<file path="config.mk">
export PLATFORM = ihp-sg13g2
export DESIGN_NAME = issue_stage_sb
export DESIGN_NICKNAME = d
export VERILOG_FILES = /design/src/rtl/issue_pkg.sv /design/src/rtl/issue_scoreboard.sv /design/src/rtl/issue_stage_sb.sv
export SDC_FILE = /design/constraint.sdc
export NUM_CORES = 2
export LEC_CHECK = 0
export ABC_CLOCK_PERIOD_IN_PS = 2700
export BUFFER_PORTS_ARGS = -buffer_cell sg13g2_buf_4
export CORE_MARGIN = 20
export CORE_UTILIZATION = 37
export CTS_CLUSTER_SIZE = 4
export DETAILED_ROUTE_END_ITERATION = 10
export SETUP_SLACK_MARGIN = 0.4
export SYNTH_ARGS = -nofsm -noshare
export SYNTH_HDL_FRONTEND = slang
export SYNTH_SLANG_ARGS = --single-unit
</file>
<file path="constraint.sdc">
create_clock -name clk -period 2.7 [get_ports clk]
set_clock_uncertainty 0.05 [all_clocks]
set_input_delay 0.54 -clock clk [delete_from_list [all_inputs] [get_ports clk]]
set_output_delay 0.54 -clock clk [all_outputs]
set_load 0.02 [all_outputs]
</file>
<file path="src/rtl/issue_pkg.sv">
// rtl/issue_pkg.sv - shared widths, issue-slot bundle and bypass priority helper for issue_stage_sb
package issue_pkg;

    localparam int REG_ADDRESS_SIZE_DEF = 5;
    localparam int REG_SIZE_DEF         = 32;
    localparam int ADDRESS_SIZE_DEF     = 32;
    localparam int NUM_BYPASS_DEF       = 2;
    localparam int MAX_BYPASS           = 8;
    localparam int BYP_SEL_W            = $clog2(MAX_BYPASS) + 1;
    localparam logic [BYP_SEL_W-1:0] BYP_NONE = BYP_SEL_W'(MAX_BYPASS);

    typedef struct packed {
        logic [ADDRESS_SIZE_DEF-1:0]     pc;
        logic [REG_SIZE_DEF-1:0]         op1;
        logic [REG_SIZE_DEF-1:0]         op2;
        logic [REG_ADDRESS_SIZE_DEF-1:0] dest;
        logic                            we;
        logic                            use_alu;
        logic                            use_mul;
    } issue_bundle_t;

    // Bus 0 carries the youngest producer, so the lowest matching index wins.
    function automatic logic [BYP_SEL_W-1:0] byp_select(input logic [MAX_BYPASS-1:0] match);
        logic [BYP_SEL_W-1:0] sel;
        sel = BYP_NONE;
        for (int i = MAX_BYPASS - 1; i >= 0; i--) begin
            if (match[i]) begin
                sel = BYP_SEL_W'(i);
            end
        end
        return sel;
    endfunction

endpackage

</file>
<file path="src/rtl/issue_scoreboard.sv">
// rtl/issue_scoreboard.sv - per-register pending-writer bits with set/clear ports and busy query
module issue_scoreboard #(
    parameter int REG_ADDRESS_SIZE = 5
) (
    input  logic                              clk,
    input  logic                              reset,
    input  logic                              set_en,
    input  logic [REG_ADDRESS_SIZE-1:0]       set_addr,
    input  logic                              clr_en,
    input  logic [REG_ADDRESS_SIZE-1:0]       clr_addr,
    input  logic [2:0][REG_ADDRESS_SIZE-1:0]  query_addr,
    output logic [2:0]                        query_pending
);

    localparam int NREG = 1 << REG_ADDRESS_SIZE;

    logic [NREG-1:0] pending_q;
    logic [NREG-1:0] pending_d;

    // Set is applied after clear so a same-register collision leaves the bit set.
    always_comb begin
        pending_d = pending_q;
        if (clr_en) begin
            pending_d[clr_addr] = 1'b0;
        end
        if (set_en) begin
            pending_d[set_addr] = 1'b1;
        end
    end

    always_ff @(posedge clk or negedge reset) begin
        if (!reset) begin
            pending_q <= '0;
        end else begin
            pending_q <= pending_d;
        end
    end

    always_comb begin
        query_pending = '0;
        for (int q = 0; q < 3; q++) begin
            query_pending[q] = pending_q[query_addr[q]];
        end
    end

endmodule

</file>
<file path="src/rtl/issue_stage_sb.sv">
// rtl/issue_stage_sb.sv - register read, bypass, scoreboard and issue slot; ZERO_REG_EN hardwires r0
module issue_stage_sb
    import issue_pkg::*;
#(
    parameter int REG_ADDRESS_SIZE = REG_ADDRESS_SIZE_DEF,
    parameter int REG_SIZE         = REG_SIZE_DEF,
    parameter int ADDRESS_SIZE     = ADDRESS_SIZE_DEF,
    parameter int NUM_BYPASS       = NUM_BYPASS_DEF
) (
    input  logic                                 clk,
    input  logic                                 reset,
    input  logic                                 in_valid,
    output logic                                 in_ready,
    input  logic [ADDRESS_SIZE-1:0]              in_pc,
    input  logic [REG_ADDRESS_SIZE-1:0]          in_addr_r1,
    input  logic [REG_ADDRESS_SIZE-1:0]          in_addr_r2,
    input  logic                                 in_Ie,
    input  logic [REG_SIZE-1:0]                  in_immediate,
    input  logic [REG_ADDRESS_SIZE-1:0]          in_dest,
    input  logic                                 in_we,
    input  logic                                 in_is_alu,
    input  logic                                 in_is_mul,
    input  logic [NUM_BYPASS-1:0]                byp_valid,
    input  logic [NUM_BYPASS*REG_ADDRESS_SIZE-1:0] byp_addr,
    input  logic [NUM_BYPASS*REG_SIZE-1:0]       byp_value,
    input  logic                                 wb_we,
    input  logic [REG_ADDRESS_SIZE-1:0]          wb_addr,
    input  logic [REG_SIZE-1:0]                  wb_value,
    input  logic                                 flush,
    output logic                                 out_valid,
    output logic [ADDRESS_SIZE-1:0]              out_pc,
    output logic [REG_SIZE-1:0]                  out_operand1,
    output logic [REG_SIZE-1:0]                  out_operand2,
    output logic [REG_ADDRESS_SIZE-1:0]          out_dest,
    output logic                                 out_we,
    output logic                                 out_use_alu,
    output logic                                 out_use_mul,
    input  logic                                 alu_ready,
    input  logic                                 mul_ready,
    output logic                                 stall
);

`ifdef ZERO_REG_EN
    localparam bit ZERO_REG = 1'b1;
`else
    localparam bit ZERO_REG = 1'b0;
`endif

    localparam int NREG = 1 << REG_ADDRESS_SIZE;

    logic [REG_SIZE-1:0]         rf_q [NREG];
    logic [REG_SIZE-1:0]         rf_d [NREG];
    issue_bundle_t               slot_q, slot_d;
    logic                        out_valid_q, out_valid_d;

    logic                        out_fire, wb_we_eff, sb_set, slot_busy_en, dest_busy, hazard;
    logic [REG_ADDRESS_SIZE-1:0] src_addr [2];
    logic [REG_SIZE-1:0]         opnd [2];
    logic [1:0]                  src_resolved;
    logic [2:0]                  query_pending;

    assign out_fire     = out_valid_q && ((slot_q.use_alu && alu_ready) || (slot_q.use_mul && mul_ready));
    assign wb_we_eff    = wb_we && !(ZERO_REG && wb_addr == '0);
    assign sb_set       = out_fire && slot_q.we && !(ZERO_REG && slot_q.dest == '0);
    assign slot_busy_en = out_valid_q && slot_q.we && !out_fire;
    assign src_addr[0]  = in_addr_r1;
    assign src_addr[1]  = in_addr_r2;

    issue_scoreboard #(.REG_ADDRESS_SIZE(REG_ADDRESS_SIZE)) u_sb (
        .clk           (clk),
        .reset         (reset),
        .set_en        (sb_set),
        .set_addr      (slot_q.dest),
        .clr_en        (wb_we_eff),
        .clr_addr      (wb_addr),
        .query_addr    ({in_dest, in_addr_r2, in_addr_r1}),
        .query_pending (query_pending)
    );

    // Operand resolution: youngest bypass, then writeback, then register file.
    always_comb begin
        logic [MAX_BYPASS-1:0] match;
        logic [BYP_SEL_W-1:0]  sel;
        logic                  wb_hit;
        logic                  busy;
        opnd[0]      = '0;
        opnd[1]      = '0;
        src_resolved = '0;
        for (int s = 0; s < 2; s++) begin
            match = '0;
            for (int i = 0; i < NUM_BYPASS; i++) begin
                match[i] = byp_valid[i] && (byp_addr[i*REG_ADDRESS_SIZE +: REG_ADDRESS_SIZE] == src_addr[s])
                           && !(ZERO_REG && src_addr[s] == '0);
            end
            sel    = byp_select(match);
            wb_hit = wb_we_eff && (wb_addr == src_addr[s]);
            busy   = !(ZERO_REG && src_addr[s] == '0)
                     && (query_pending[s] || (slot_busy_en && slot_q.dest == src_addr[s]));
            if (sel != BYP_NONE) begin
                opnd[s] = byp_value[int'(sel)*REG_SIZE +: REG_SIZE];
            end else if (wb_hit) begin
                opnd[s] = wb_value;
            end else begin
                opnd[s] = rf_q[src_addr[s]];
            end
            src_resolved[s] = (sel != BYP_NONE) || wb_hit || !busy;
        end
    end

    // A forwarded value never clears a WAW hazard on the destination.
    assign dest_busy = !(ZERO_REG && in_dest == '0)
                       && (query_pending[2] || (slot_busy_en && slot_q.dest == in_dest));
    assign hazard    = !src_resolved[0] || (!in_Ie && !src_resolved[1]) || (in_we && dest_busy);
    assign in_ready  = !hazard && (!out_valid_q || out_fire) && !flush;
    assign stall     = in_valid && !in_ready;

    always_comb begin
        rf_d = rf_q;
        if (wb_we_eff) begin
            rf_d[wb_addr] = wb_value;
        end
    end

    always_comb begin
        slot_d      = slot_q;
        out_valid_d = out_valid_q;
        if (flush) begin
            out_valid_d = 1'b0;
        end else if (in_valid && in_ready) begin
            out_valid_d    = 1'b1;
            slot_d.pc      = in_pc;
            slot_d.op1     = opnd[0];
            slot_d.op2     = in_Ie ? in_immediate : opnd[1];
            slot_d.dest    = in_dest;
            slot_d.we      = in_we;
            slot_d.use_alu = in_is_alu;
            slot_d.use_mul = in_is_mul;
        end else if (out_fire) begin
            out_valid_d = 1'b0;
        end
    end

    always_ff @(posedge clk or negedge reset) begin
        if (!reset) begin
            for (int i = 0; i < NREG; i++) begin
                rf_q[i] <= '0;
            end
            slot_q      <= '0;
            out_valid_q <= 1'b0;
        end else begin
            rf_q        <= rf_d;
            slot_q      <= slot_d;
            out_valid_q <= out_valid_d;
        end
    end

    assign out_valid    = out_valid_q;
    assign out_pc       = slot_q.pc;
    assign out_operand1 = slot_q.op1;
    assign out_operand2 = slot_q.op2;
    assign out_dest     = slot_q.dest;
    assign out_we       = slot_q.we;
    assign out_use_alu  = slot_q.use_alu;
    assign out_use_mul  = slot_q.use_mul;

endmodule
</file>
==> impl_metrics.py <==
metrics = {
    "yosys": {
        "synth_cells": 4408,
        "synthDistinctLibCells": 33,
        "ys_seq_area_share_pct": 49.2,
        "synth_seq_cells": 1161,
        "synth_area_sq_mm": 0.116,
        "synthesis.nets": 4611,
        "yosysWarnings": 1,
        "syn_area_per_cell_sq_um": 26.2,
    },
    "floorplan": {
        "die_area_sq_mm": 0.359,
        "die_h_microns": 599,
        "core_area_sq_mm": 0.310,
        "io_pins": 310,
        "rows": 147,
        "die_w_microns": 599,
        "start_util_pct": 37.2,
        "nWellTaps": 0,
    },
    "finish": {
        "drive_gt1_share_pct": 19.7,
        "diodes": 0,
        "instances_no_fill": 5651,
        "final_nets": 5825,
        "area_growth_pct": 24.3,
        "fillCellCount": 16500,
        "layout_common_cells": "mux2_1 (1,184), dfrbpq_1 (1,143), buf_1 (707), mux4_1 (615), buf_16 (427)",
        "final_common_cell": "mux2_1",
    },
    "global_routing": {
        "grt_max_degree": 17,
        "antenna_found_initial": 3,
        "grt_pass1_vias": 46500,
        "grt_pass1_wl_microns": 439000,
        "grt_usage_pct": 11.0,
        "grt_overflow": 0,
    },
    "clock_tree": {
        "cts.sinks": 1161,
        "htreeDepth": 6,
        "clock_path_buffers": 4,
        "clkTransAtPathRegs_ns": 0.02,
        "cts_tree": "built",
        "cts_buffers": 372,
        "cts.root.buffer_cell": "buf_16",
        "clk_latency_ns": 0.45,
    },
    "setup_path": {
        "slowest_delay_ns": 0.38,
        "cp-end-kind": "flop",
        "slowest_stage": "nor3_1",
        "crit_arrival_ns": 2.91,
        "crit_top_cell": "buf_1",
        "cp-start-kind": "input port",
        "crit_type": "in2reg",
        "required_ns": 2.97,
        "worstPathMaxFanout": 8,
        "crit_chain": "buf_4 -> buf_16 -> buf_1 -> buf_2 -> buf_1 -> buf_1 -> mux4_1 -> mux4_1 -> and2_1 -> nor3_1 -> o21ai_1 -> mux2_1",
    },
    "placement": {
        "numPortBuffers": 309,
        "gp_congestion": 0.536,
        "placedCellCount": 5183,
        "dpl_worst_slack_ns": -0.109,
        "place_hpwl_microns": 236000,
    },
    "drt": {
        "wl_per_cell_microns": 56.1,
        "drt_iter0_markers": 2674,
        "finalWirelength_microns": 317000,
        "viasPerCell": 7.86,
        "drc_errors": 0,
        "firstDrtPassIters": 5,
        "detail-route-antenna-nets": 0,
        "via_count": 44400,
    },
    "power_and_ir_drop": {
        "p_per_area_mw_per_mm2": 473,
        "peakVddDrop_v": 0.0142,
        "p_leak_nw": 11800,
    },
    "timing": {
        "slew_viol_final": 0,
        "worstMarginPinSlew_ns": 0.580,
        "fmax_mhz": 379,
        "relSlewSlack_pct": 76.9,
        "setup_ws_ns": 0.0605,
        "fin_crit_sh_pct": 97.8,
        "rsz0062_at_grt": "true",
        "setup_viol": 0,
        "period_needed_ns": 2.64,
        "timing_hold_violations_final": 0,
        "drv_fanout": 1,
        "whs_ns": 0.241,
    },
    "run": {
        "maxCapViolations": 0,
    },
    "run_status": {
        "violations": "max-fanout violations",
        "outcome": "complete, but fails checks",
    },
    "min_path": {
        "holdCritPathClass": "in2reg",
    },
}
synth_stat cells (all sizes together):
cell / n / area (sq um)
and3: 2 / 25.4
nand3: 131 / 1190
nor2: 69 / 501
buf: 551 / 5280
a21o: 18 / 229
xor2: 26 / 377
nor4: 11 / 163
inv: 25 / 136
o21ai: 135 / 1220
a22oi: 21 / 228
a221oi: 58 / 842
mux2: 1184 / 21500
nor2b: 32 / 290
and4: 3 / 43.5
xnor2: 14 / 203
a21oi: 29 / 263
mux4: 615 / 23400
or3: 1 / 12.7
nor3: 16 / 145
nand3b: 3 / 38.1
or2: 5 / 45.4
nand4: 59 / 642
or4: 1 / 14.5
nand2: 118 / 860
nand2b: 68 / 617
dfrbpq: 1161 / 56900
and2: 52 / 472
path summary, 6_finish.rpt:
path	from	endpoint	slack, ns	depth (start not counted)
worst max-delay path	in_addr_r2[0]	out_operand2[2]	0.06	12
worst min-delay path	in_pc[17]	out_pc[17]	0.24	2
worst max register to register	u_sb.pending_q[7]	out_operand1[2]	0.24	23
worst min register to register	out_operand1[28]	out_operand1[28]	0.26	1
max in group asynchronous	reset	rf_q[64]	1.28	5
min in group asynchronous	reset	rf_q[692]	0.51	2
cell families after synthesis:
logic type | after synthesis | synth area share (%)
XOR/XNOR | 40 | 0.502
multiplexers | 1799 | 38.8
buffers and inverters | 576 | 4.68
AO/OA/AOI/OAI | 261 | 2.41
AND/OR/NAND/NOR | 571 | 4.37
flip-flops | 1161 | 49.2
cell type report:
cell class	instances	area [sq um]	area share, %
timing repair buffer	1391	15100	10.5
sequential	1161	56900	39.6
clock inverter	2	12.7	0.00884
inverter	25	136	0.0947
clock buffer	401	18200	12.7
multi-input combinational	2671	53400	37.1
layer usage:
metal / track usage (%) / share of wire (%) / routed length [microns]
Metal2: 24.9 / 48 / 154000
Metal3: 19.1 / 48 / 151000
Metal4: 0.532 / 3.7 / 11700
Metal5: 0 / 0.092 / 293
power breakdown:
part | switching (W) | total, W | internal, W
clock network | 0.00773 | 0.0293 | 0.0215
registers | 0.00199 | 0.0302 | 0.0282
logic | 0.00336 | 0.00860 | 0.00524
critical path: cells and delay by family:
| family | cells | cell delay (ns) |
|---|---|---|
| buffers and inverters | 6 | 1.18 |
| muxes | 3 | 0.54 |
| and+or+nand+nor | 2 | 0.49 |
| AOI/OAI and AO/OA | 1 | 0.15 |
state kept, by name (all words and copies together), names as in the netlist:
register        flops
u_sb.pending_q     32
out_valid           1
out_use_alu         1
out_operand2       32
out_use_mul         1
out_operand1       32
out_we              1
out_pc             32
rf_q             1024
out_dest            5
what timing repair did:
item	in CTS	in global routing
gates resized for setup	32	80
pin swaps	5	8
hold buffers	0	0
gates cloned	0	0
endpoints found under the setup margin	2	107
setup buffers	35	30
stage by stage:
step | power, W | instance area (sq um) | setup TNS, ns | utilization (%)
finish | 0.0680 | 144000 | 0 | 46.3
global route | 0.0696 | 144000 | 0 | 46.3
CTS | 0.0677 | 143000 | 0 | 45.9
detailed placement | 0.0385 | 124000 | -2.95 | 39.9
global placement | 0.0384 | 124000 | -1.12 | 39.9
floorplan | 0.0352 | 116000 | 0 | -
No activity file was read; power rests on OpenSTA's default activity.
